[src/rtl/mux_8_1_scan_ctrl.sv]
// mux_8_1_scan_ctrl: steps the 8:1 mux selects through the enabled channels
// in ascending order, samples Z after a settle time, and hands the packed
// 8-bit result downstream over a VALID/READY handshake.
// Optional build macro: SCAN_CONTINUOUS_EN (restart a scan on every accepted
// result instead of waiting for a fresh START).
module mux_8_1_scan_ctrl #(
   parameter int unsigned SETTLE_CYCLES = 2
) (
   input  logic       CLK,
   input  logic       RST,
   input  logic       START,
   input  logic [7:0] MASK,
   input  logic       Z,
   output logic       S2,
   output logic       S1,
   output logic       S0,
   output logic       BUSY,
   output logic [7:0] DATA,
   output logic       VALID,
   input  logic       READY
);

   localparam int unsigned CNT_W = 4;
   localparam int unsigned CH_W  = 3;
   localparam int unsigned DW    = 8;
   localparam logic [CNT_W-1:0] SETTLE_MAX = CNT_W'(SETTLE_CYCLES);

   typedef enum logic [1:0] {IDLE, SETTLE, DONE} state_t;

   state_t            state_q, state_d;
   logic [CH_W-1:0]   sel_q, sel_d;
   logic [CNT_W-1:0]  cnt_q, cnt_d;
   logic [DW-1:0]     mask_q, mask_d;
   logic [DW-1:0]     res_q, res_d;
   logic [DW-1:0]     data_q, data_d;
   logic              valid_q, valid_d;
   logic              busy_q, busy_d;

   logic [DW-1:0]     above;
   logic [DW-1:0]     res_smp;
   logic              launch;

   // Index of the lowest set bit (0 when none is set).
   function automatic logic [CH_W-1:0] lowest_ch(input logic [DW-1:0] v);
      lowest_ch = '0;
      for (int i = DW - 1; i >= 0; i--) begin
         if (v[i]) lowest_ch = CH_W'(i);
      end
   endfunction

   // State and datapath registers.
   always_ff @(posedge CLK) begin
      if (RST) begin
         state_q <= IDLE;
         sel_q   <= '0;
         cnt_q   <= '0;
         mask_q  <= '0;
         res_q   <= '0;
         data_q  <= '0;
         valid_q <= 1'b0;
         busy_q  <= 1'b0;
      end else begin
         state_q <= state_d;
         sel_q   <= sel_d;
         cnt_q   <= cnt_d;
         mask_q  <= mask_d;
         res_q   <= res_d;
         data_q  <= data_d;
         valid_q <= valid_d;
         busy_q  <= busy_d;
      end
   end

   // Next-state logic: settle/sample/advance sequencing and handshake.
   always_comb begin
      state_d = state_q;
      sel_d   = sel_q;
      cnt_d   = cnt_q;
      mask_d  = mask_q;
      res_d   = res_q;
      data_d  = data_q;
      valid_d = valid_q;
      busy_d  = busy_q;
      launch  = 1'b0;

      // Enabled channels strictly above the current select.
      above   = mask_q & (8'hFF << ({1'b0, sel_q} + 4'd1));
      res_smp = res_q;
      res_smp[sel_q] = Z;

      case (state_q)
         IDLE: begin
            launch = START;
         end
         SETTLE: begin
            if (cnt_q < SETTLE_MAX) begin
               cnt_d = cnt_q + CNT_W'(1);
            end else if (above != '0) begin
               sel_d = lowest_ch(above);
               cnt_d = CNT_W'(1);
               res_d = res_smp;
            end else begin
               res_d   = res_smp;
               data_d  = res_smp;
               valid_d = 1'b1;
               busy_d  = 1'b0;
               state_d = DONE;
            end
         end
         DONE: begin
            // An empty mask enters DONE with VALID low; raise it one edge later.
            if (!valid_q) begin
               valid_d = 1'b1;
            end else if (READY) begin
               valid_d = 1'b0;
               state_d = IDLE;
`ifdef SCAN_CONTINUOUS_EN
               launch  = 1'b1;
`else
               launch  = 1'b0;
`endif
            end
         end
         default: begin
            state_d = IDLE;
         end
      endcase

      // Accepted scan request: capture the mask and pick the first channel.
      if (launch) begin
         mask_d = MASK;
         res_d  = '0;
         if (MASK != '0) begin
            sel_d   = lowest_ch(MASK);
            cnt_d   = CNT_W'(1);
            busy_d  = 1'b1;
            state_d = SETTLE;
         end else begin
            data_d  = '0;
            state_d = DONE;
         end
      end
   end

   assign {S2, S1, S0} = sel_q;
   assign BUSY  = busy_q;
   assign DATA  = data_q;
   assign VALID = valid_q;

endmodule

[config.mk]
export PLATFORM = asap7
export DESIGN_NAME = mux_8_1_scan_ctrl
export DESIGN_NICKNAME = d
export VERILOG_FILES = /design/src/rtl/mux_8_1_scan_ctrl.sv
export SDC_FILE = /design/constraint.sdc
export NUM_CORES = 1
export LEC_CHECK = 0
export BUFFER_PORTS_ARGS = -buffer_cell BUFx2_ASAP7_75t_R
export CORE_AREA = 1 1 8.1 8.3
export CORNER = TC
export DETAILED_ROUTE_END_ITERATION = 12
export DIE_AREA = 0 0 9.1 9.3
export HOLD_SLACK_MARGIN = 8.0
export PLACE_DENSITY = 0.86
export SYNTH_ARGS = -nofsm -noshare
export SYNTH_HDL_FRONTEND = slang
export SYNTH_SLANG_ARGS = --single-unit
export TNS_END_PERCENT = 5
[constraint.sdc]
# times in ps, capacitances in fF
create_clock -name CLK -period 350 [get_ports CLK]
set_input_delay 35 -clock CLK [delete_from_list [all_inputs] [get_ports CLK]]
set_output_delay 35 -clock CLK [all_outputs]
set_load 5 [all_outputs]
# == Word level (Yosys, flattened, before mapping) ==
# Index checks and enable logic that the tools add are counted.
# totals
ff_bits,35
elab_cells,86
# op_classes
add_sub_neg,2
n_lt_le_gt_ge,3
n_eq_ne,9
shifts,1
mux,52
n_bitwise,2
reduce_logical,9
# ops
cell,n
two-way mux 3 bit,21
two-way mux 8 bit,5
two-way mux 4 bit,5
nonzero test 8 bit,2
two-way mux 2 bit,6
inequality test 3 bit (second input constant),4
two-way mux 1 bit,11
bitwise AND 8 bit,1
bitwise mux 8 bit,1
left shift 8 x 4 -> 8 bit (first input constant),1
inequality test 2 bit (second input constant),3
one-hot mux 2 bit (3 select lines),1
AND reduction 5 bit,1
adder 3 x 1 -> 4 bit (second input constant),1
adder 4 x 1 -> 4 bit (second input constant),1
< comparator 3 x 4 -> 1 bit (second input constant),1
< comparator 4 x 2 -> 1 bit (second input constant),1
demux 1 bit (select 3 bit),1
>= comparator 3 x 1 -> 1 bit (second input constant),1
AND reduction 3 bit,1
== test 2 x 1 -> 1 bit (second input constant),1
== test 2 bit (second input constant),1
zero test 2 bit,1
one-hot mux 1 bit (2 select lines),1
other kinds (5),5

# == Longest topological paths before layout ==
# Gate-level depths: netlist of the first run.
# depth
word_depth,16
depth_mapped,8
depth_no_buf,6

# == Worst setup path after synthesis of the first run ==
# Ideal clock, no wire load.
# synth_path
path_kind,reg2reg
from,reg sel_q[1]
to,reg data_q[5] (netlist: DATA[5])
setup_ps,20.1
t_arrival_ps,272.6
required_time_ps,329.9
path_slack_ps,57.3
stages_incl_launch_ff,9
n_path_buf,2
synth_period_minus_slack_ps,292.7
cell_sequence,DFFHQNx1 -> AND2x4 -> AO21x1 -> AO221x1 -> BUFx6f -> OR3x2 -> BUFx6f -> NAND2x1 -> OA211x2
# synth_via
elab_chain_len,10
# synth_rtl
element,line_no,text
"start, declared",31,"logic [CH_W-1:0] sel_q, sel_d;"
"start signal, assigned",64,sel_q <= sel_d;
branches (longest 5 deep; another with adder 3 x 1 -> 4 bit),--,
two-way mux 8 bit *,98,end else if (above != '0) begin
two-way mux 8 bit *,96,if (cnt_q < SETTLE_MAX) begin
two-way mux 8 bit *,91,case (state_q)
two-way mux 8 bit,133,if (MASK != '0) begin
two-way mux 8 bit *,130,if (launch) begin
"end signal, assigned",68,data_q <= data_d;
"end, declared",35,"logic [DW-1:0] data_q, data_d;"
# Every way passes the cells marked *.
# A chain may end at the register's enable or synchronous reset.

# == Worst setup path after layout of the first run ==
# layout_path
from,reg sel_q[1]
to,reg data_q[7] (netlist: DATA[7])
# The elaborated chain is that of the path after synthesis.

==> results.toml, run 1 <==
[layout]
final_nets = 270
layout_common_cells = "DFFHQNx1 (34), INVx1 (34), BUFx2 (31), NAND2x1 (29), OA211x2 (29)"
diodes = 0
multiInputGateArea_sq_um = 15.4
design_area_sq_um = 31.2
n_fill_cell = 274
regArea_sq_um = 9.91
drive_above_1_share_pct = 38.5
area_delta_synth_final_pct = 12.4

[flow_run]
max_cap_viol_count = 0

[global_route]
grt_overflow = 0
grt_first_pass_wirelength_microns = 811
grt_pass1_vias = 1930
track_usage_pct = 7.50
grt_start_max_net_pins = 16

[sta]
post-route-period-util_pct = 90.8
finalSetupTns_ps = 0
finalHoldViolCount = 0
relSlewSlack_pct = 64.7
setup_viol = 0
skew_ps = 5.92
maxSlewViolCount = 0
fin_crit_ps = 318
worst_slew_pin_slew_ps = 113
fmax_ghz = 3.15
rsz0062_at_grt = "no"

[min_path]
holdCritPathClass = "in -> reg"
hold_path_startpoint = "MASK[1]"

[worst_setup_path]
crit_required_ps = 400
critPathKind = "reg -> reg"
r2r_start = "sel_q[1]"
cp-startpoint = "sel_q[1]"
reg2reg_slack_ps = 32
reg2regPathDepth = 6
cp-start-kind = "flip-flop"
regToRegEndpoint = "DATA[7]"
end_kind = "flip-flop"
crit_end = "DATA[7]"
arrival_ps = 368
worstPathMaxFanout = 15

[synth]
synth_top_cell_by_area = "DFFHQNx1"
synth.area.top_cells = "DFFHQNx1 (36%), OA211x2 (12%), NAND2x1 (9.1%)"
syn_area_sq_um = 27.7
synth_fp_nets = 242
synth.distinct_cells = 28
postSynthCellCount = 229
synth_top_area_share_pct = 35.8
synth.avg_cell_area_sq_um = 0.121
ys_seq_area_share_pct = 35.8
postSynthRegisterBits = 34
yosys_warnings = 1

[routing]
drc_errors = 0
dr.first_iter.drc_count = 78
firstDrtPassIters = 4
via_per_inst = 6.62
drt_wl_total_microns = 481
vias = 2046
wire_per_inst_microns = 1.56
route.antenna.remaining_nets = 0

[floorplanning]
die_h_microns = 9.30
initial_core_util_pct = 55.8
die_area_sq_um = 84.6
rows = 26
core_sq_um = 49.7
pin_count = 26
die_w_microns = 9.10

[power_and_ir_drop]
peakVddDrop_mv = 2.07
total_power_w = 0.000257
p_per_area_nw_per_um2 = 8240
p_leak_nw = 27.7

[placed_design]
io_buffer_count = 25
placed_cell_area_sq_um = 30.5
globalplace.congestion = 0.510
post-dp-hpwl_microns = 374

[clock_tree]
clock-sinks = 34
clockBufferDepth = 2
numCtsBuffers = 5
cts_resized = 0
clock_latency_ps = 53
cts-root-buf = "BUFx2"
htree_levels = 2
cts_tree = "built"
clk_pin_slew_worst_paths_ps = 35

[outcome]
run_status = "finished, final reports clean"
cell families (layout without fill, tap and decap cells):
| kind of cell | after synthesis | count (layout) | synth area share (%) |
|---|---|---|---|
| buffers and inverters | 44 | 72 | 8.83 |
| AO/OA/AOI/OAI | 72 | 72 | 29.4 |
| AND/OR/NAND/NOR | 79 | 79 | 26.0 |
| flip-flops | 34 | 34 | 35.8 |
registers in the layout, indices dropped and copies added (netlist names):
name     count
state_q      2
BUSY         1
DATA         8
res_q        8
sel_q        3
cnt_q        4
VALID        1
mask_q       7
Yosys cell counts, drive strengths merged:
master / n
OA211: 29
INV: 34
AOI211: 2
OAI21: 1
BUF: 10
AOI21: 4
AO221: 4
AO32: 1
NAND2: 29
OR4: 2
AO21: 16
NOR2: 12
OR2: 9
OR3: 12
OA21: 12
NAND3: 1
NOR3: 1
AOI22: 1
OA31: 1
DFFHQN: 34
AND2: 8
AO22: 1
AND3: 5
worst max-delay path: stages (launching register included):
cell and delay (ps):
DFFHQNx1 90, AND2x4 37, AO21x1 23, AO221x1 33, OR3x2 58, OR2x2 35
OA211x2 34
what timing repair did:
| item | in CTS | in global routing |
|---|---|---|
| hold endpoints to repair | 1 | 0 |
| setup buffers | 0 | 0 |
| hold buffers | 1 | 0 |
per-stage QoR:
step,utilization (%),hold slack (ps),instances,setup WS (ps)
after floorplan,-,30.7,229,57.3
after global placement,61.5,53.4,301,46.8
after detailed placement,61.5,53.4,301,41.2
after CTS,62.8,11.6,309,35.6
after global routing,62.8,9.70,309,25.9
final,62.8,11.2,309,32.1
metal layers:
layer / track usage, % / share of wire (%) / routed length, microns
M2: 16.0 / 38 / 181
M3: 15.1 / 50 / 240
M4: 3.37 / 10 / 48
M5: 2.05 / 2.5 / 12
M6: 0 / 0 / 0
M7: 0 / 0 / 0
worst min-delay path by stage:
stage / end / slack (ps) / cells after the start
global placement: cnt_q[2] / 53 / 1
detailed placement: DATA[3] / 53 / 1
CTS: sel_q[1] / 12 / 3
finish: sel_q[1] / 11 / 3
global route: sel_q[1] / 10 / 3
floorplan: sel_q[1] / 31 / 1
power breakdown:
group / leakage (nW) / total (W) / switching (W) / internal [W]
Sequential: 7.54 / 0.000128 / 0.00000612 / 0.000122
Clock: 0.554 / 0.0000603 / 0.0000394 / 0.0000210
Combinational: 19.6 / 0.0000688 / 0.0000363 / 0.0000324
Total: 27.7 / 0.000257 / 0.0000818 / 0.000175
area by class of cell:
cell class              instances  share of cell area, %
multi-input cells             151                   49.3
flip-flops and latches         34                   31.8
repair buffers                 31                   7.48
well taps                      52                   4.86
inverters                      34                   4.77
clock buffers                   6                   1.54
clock inverters                 1                  0.234
(Power assumes the default switching activity.)
==> inputs of run 2 (changes only) <==
==> constraint.sdc (replaced) <==
# times in ps, capacitances in fF
create_clock -name CLK -period 350 [get_ports CLK]
set_input_delay 70 -clock CLK [delete_from_list [all_inputs] [get_ports CLK]]
set_output_delay 70 -clock CLK [all_outputs]
set_load 5 [all_outputs]
==> run 2 against run 1 <==
Global-route usage did not move. Via count rose by 0.59%. Worst hold slack improved by 20 ps. Critical path type unchanged. Highest routed layer unchanged.
==> results.toml, run 2 (synthesis gave the netlist of run 1 again) <==
[outcome]
run_status = "finished, final reports clean"

[floorplanning]
rows = 26
die_area_sq_um = 84.6
initial_core_util_pct = 55.8
die_w_microns = 9.10
pin_count = 26
core_sq_um = 49.7
die_h_microns = 9.30

[routing]
m2_length_microns = 183
via_per_inst = 6.68
firstDrtPassIters = 3
vias = 2058
drt_wl_total_microns = 481
wl_m4_microns = 44
dr.first_iter.drc_count = 86
wire_per_inst_microns = 1.56
wl_m3_microns = 240
route.antenna.remaining_nets = 0
drc_errors = 0

[worst_setup_path]
regToRegEndpoint = "DATA[7]"
reg2regPathDepth = 6
cp_top_family = "simple AND/OR/NAND/NOR gates"
arrival_ps = 367
critPathKind = "reg -> reg"
reg2reg_slack_ps = 33
cp-start-kind = "flip-flop"
crit_end = "DATA[7]"
cp_num_buf_inv = 0
r2r_start = "sel_q[1]"
end_kind = "flip-flop"
cp.depth = 6
worstPathMaxFanout = 15
cp-startpoint = "sel_q[1]"
slowest_stage = "DFFHQNx1"
crit_required_ps = 400
critPathMaxStageDelay_ps = 90
path_cells = "AND2x4 -> AO21x1 -> AO221x1 -> OR3x2 -> OR2x2 -> OA211x2"

[clock_tree]
htree_levels = 2
clk_pin_slew_worst_paths_ps = 34
cts_setup_buffers = 0
cts-root-buf = "BUFx2"
ctsHoldBuffers = 0
clock-sinks = 34
clockBufferDepth = 2
cts_resized = 0
cts_tree = "built"
clock_latency_ps = 53
numCtsBuffers = 5

[global_route]
grt_pass1_vias = 1930
grt_start_max_net_pins = 16
track_usage_pct = 7.50
grt_first_pass_wirelength_microns = 811
grt_overflow = 0

[layout]
final_nets = 269
drive_above_1_share_pct = 38.3
area_delta_synth_final_pct = 12.1
diodes = 0
layout_common_cells = "DFFHQNx1 (34), INVx1 (34), BUFx2 (30), NAND2x1 (29), OA211x2 (29)"

[power_and_ir_drop]
p_leak_nw = 27.6
internal-power_w = 0.000175
power_frac_seq_pct = 49.9
p_per_area_nw_per_um2 = 8240
peakVddDrop_mv = 2.06
netSwitchingPower_w = 0.0000813
swShare_pct = 31.7
pwr-share-clk_pct = 23.3
combPwrFrac_pct = 26.8

[placed_design]
post-dp-hpwl_microns = 374
globalplace.congestion = 0.510
io_buffer_count = 25

[sta]
skew_ps = 5.97
setup_viol = 0
worst_slew_pin_slew_ps = 112
relSlewSlack_pct = 65.0
rsz0062_at_grt = "no"
finalHoldViolCount = 0
fmax_ghz = 3.16
hold-worst-slack_ps = 31.3
finalSetupTns_ps = 0
post-route-period-util_pct = 90.5
maxSlewViolCount = 0
fin_crit_ps = 317

[min_path]
holdCritPathClass = "in -> reg"

[flow_run]
max_cap_viol_count = 0
run 2: cell types whose count changed in the layout (fill, tap and decap cells not counted):
| cell | delta |
|---|---|
| BUFx2 | -1 |
run 2: area by class of cell:
class	instances	area [sq um]
fill	275	18.6
multi-input combinational	151	15.4
sequential	34	9.91
timing repair buffer	30	2.26
tap	52	1.52
inverter	34	1.49
clock buffer	6	0.481
clock inverter	1	0.0729
run 2: metal layers:
layer | global-route usage (%) | share of wire (%)
M2 | 16.0 | 38
M3 | 15.1 | 50
M4 | 3.37 | 9.1
M5 | 2.05 | 2.5
M6 | 0 | 0
M7 | 0 | 0
run 2: stage by stage:
stage | total power, W | worst slack (ps) | utilization [%] | area [sq um] | instances
6_report | 0.000256 | 33.2 | 62.6 | 31.1 | 308
3_5_place_dp | 0.000201 | 41.2 | 61.5 | 30.5 | 301
3_3_place_gp | 0.000201 | 46.8 | 61.5 | 30.5 | 301
5_1_grt | 0.000264 | 25.9 | 62.6 | 31.1 | 308
4_1_cts | 0.000257 | 35.6 | 62.6 | 31.1 | 308
2_1_floorplan | 0.000192 | 57.3 | - | 27.7 | 229
run 2: worst min-delay path by stage:
stage                         from  endpoint  slack, ps  depth (start not counted)
after floorplan            DATA[3]   DATA[3]         51                          1
after global placement    cnt_q[2]  cnt_q[2]         53                          1
after detailed placement   DATA[3]   DATA[3]         53                          1
after CTS                      RST  sel_q[1]         32                          2
after global routing           RST  sel_q[1]         29                          2
final                          RST  sel_q[1]         31                          2
run 2: power by group through the flow:
stage / clock network [W] / logic, W / registers, W
after detailed placement: 0 / 0.0000685 / 0.000133
after global routing: 0.0000632 / 0.0000720 / 0.000128
after CTS: 0.0000601 / 0.0000687 / 0.000128
after floorplan: 0 / 0.0000605 / 0.000131
after global placement: 0 / 0.0000680 / 0.000133
final: 0.0000599 / 0.0000686 / 0.000128
==> inputs of run 3 (changes only) <==
- CELL_PAD_IN_SITES_DETAIL_PLACEMENT: default -> 0
- CELL_PAD_IN_SITES_GLOBAL_PLACEMENT: default -> 2
- CORE_AREA: 1 1 8.1 8.3 -> 1 1 9.8 10
- DIE_AREA: 0 0 9.1 9.3 -> 0 0 10.8 11
- PLACE_DENSITY: 0.86 -> 0.87
- SLEW_MARGIN: default -> 20
==> run 3 against run 2 <==
Via count down 4.7%. Die area up 40%. Power down 1.4%. Non-clock buffer count up 1. Worst hold slack better by 3.9 ps. Final cell count up 4.9%. First-iteration DRC count down 42%. Sequential share of layout area down 0.46 points. Critical path type unchanged. Utilization down 22 points. Largest power group unchanged.
==> results.toml, run 3 (synthesis gave the netlist of run 1 again) <==
[sta]
fmax_ghz = 3.25
skew_ps = 4.30
finalSetupTns_ps = 0
post-route-period-util_pct = 88.0
fin_ws_ps = 41.9
hold-worst-slack_ps = 35.2
worst_slew_pin_slew_ps = 116
finalHoldViolCount = 0
rsz0062_at_grt = "no"
setup_viol = 0
relSlewSlack_pct = 63.6
fin_crit_ps = 308
maxSlewViolCount = 0

[worst_setup_path]
regToRegEndpoint = "DATA[7]"
path_cells = "AND2x4 -> AO21x1 -> AO221x1 -> OR3x2 -> OR2x2 -> OA211x2"
crit_required_ps = 397
reg2regPathDepth = 6
cp_top_family = "simple AND/OR/NAND/NOR gates"
critPathMaxStageDelay_ps = 82
critPathKind = "reg -> reg"
cp_num_buf_inv = 0
cp-start-kind = "flip-flop"
end_kind = "flip-flop"
slowest_stage = "DFFHQNx1"
r2r_start = "sel_q[0]"
reg2reg_slack_ps = 42
worstPathMaxFanout = 15
arrival_ps = 355

[floorplanning]
pin_count = 26
initial_core_util_pct = 35.6
die_w_microns = 10.8
die_h_microns = 11
rows = 33
core_sq_um = 77.9
die_area_sq_um = 119

[min_path]
worstHoldEndpoint = "sel_q[1]"
hold_path_startpoint = "RST"
holdCritPathClass = "in -> reg"
whs_path_depth = 2

[clock_tree]
clk_pin_slew_worst_paths_ps = 30
numCtsBuffers = 5
ctsHoldBuffers = 0
clock-sinks = 34
cts_setup_buffers = 0
cts_resized = 0
clock_latency_ps = 51
cts_tree = "built"
clockBufferDepth = 2
cts-root-buf = "BUFx2"
htree_levels = 2

[placed_design]
globalplace.congestion = 0.515
place_inst = 316
dp_slack_ps = 48.5
io_buffer_count = 25
post-dp-hpwl_microns = 389

[global_route]
grt_pass1_vias = 1894
track_usage_pct = 5.47
grt_overflow = 0
grt_start_max_net_pins = 17
grt_first_pass_wirelength_microns = 836

[layout]
final_cells = 323
final_nets = 270
diodes = 0
n_fill_cell = 407
drive_above_1_share_pct = 38.5
area_delta_synth_final_pct = 13.8
layout_common_cells = "DFFHQNx1 (34), INVx1 (34), BUFx2 (32), NAND2x1 (29), OA211x2 (29)"

[power_and_ir_drop]
peakVddDrop_mv = 1.57
p_per_area_nw_per_um2 = 8020
total_power_w = 0.000253
p_leak_nw = 27.7

[routing]
vias = 1961
via_per_inst = 6.07
dr.first_iter.drc_count = 50
route.antenna.remaining_nets = 0
wire_per_inst_microns = 1.54
drc_errors = 0
firstDrtPassIters = 3
drt_wl_total_microns = 497

[flow_run]
max_cap_viol_count = 0

[outcome]
run_status = "finished, final reports clean"
run 3: changes by cell type in the layout (fill, tap and decap cells not counted):
cell and delta:
INVx3 -1, BUFx2 +2, BUFx4f -1, BUFx3 +1
run 3: per-stage QoR:
stage	area [sq um]	utilization (%)
final	31.6	40.5
after global routing	31.6	40.5
after CTS	31.6	40.5
after detailed placement	31.0	39.8
after global placement	31.0	39.8
after floorplan	27.7	-
run 3: final cells by class:
type                       instances  area [sq um]  area share, %
tap                               66          1.92           6.10
multi-input combinational        151          15.4           48.7
inverter                          34          1.49           4.71
timing repair buffer              31          2.35           7.44
clock buffer                       7         0.510           1.62
sequential                        34          9.91           31.4
run 3: layer usage:
metal,part of all wire (%),wire [microns],GRT usage (%),up-vias
M4,7.2,36,2.59,13
M6,0,0,0,0
M3,45,222,10.2,62
M1,-,-,-,836
M2,46,230,12.7,1050
M7,0,0,0,-
M5,1.6,8,1.33,0
run 3: worst max-delay path by stage:
stage	startpoint	depth (start not counted)	endpoint	slack (ps)
floorplan	sel_q[1]	8	DATA[5]	57
global placement	sel_q[0]	6	DATA[7]	52
detailed placement	sel_q[0]	6	DATA[7]	49
CTS	sel_q[0]	6	DATA[7]	42
global route	sel_q[0]	6	DATA[7]	34
finish	sel_q[0]	6	DATA[7]	42
run 3: report_power, final:
group | switching [W] | internal (W) | total (W) | leakage (nW)
Sequential | 0.00000531 | 0.000122 | 0.000127 | 7.54
Combinational | 0.0000370 | 0.0000327 | 0.0000697 | 19.6
Clock | 0.0000359 | 0.0000202 | 0.0000560 | 0.477
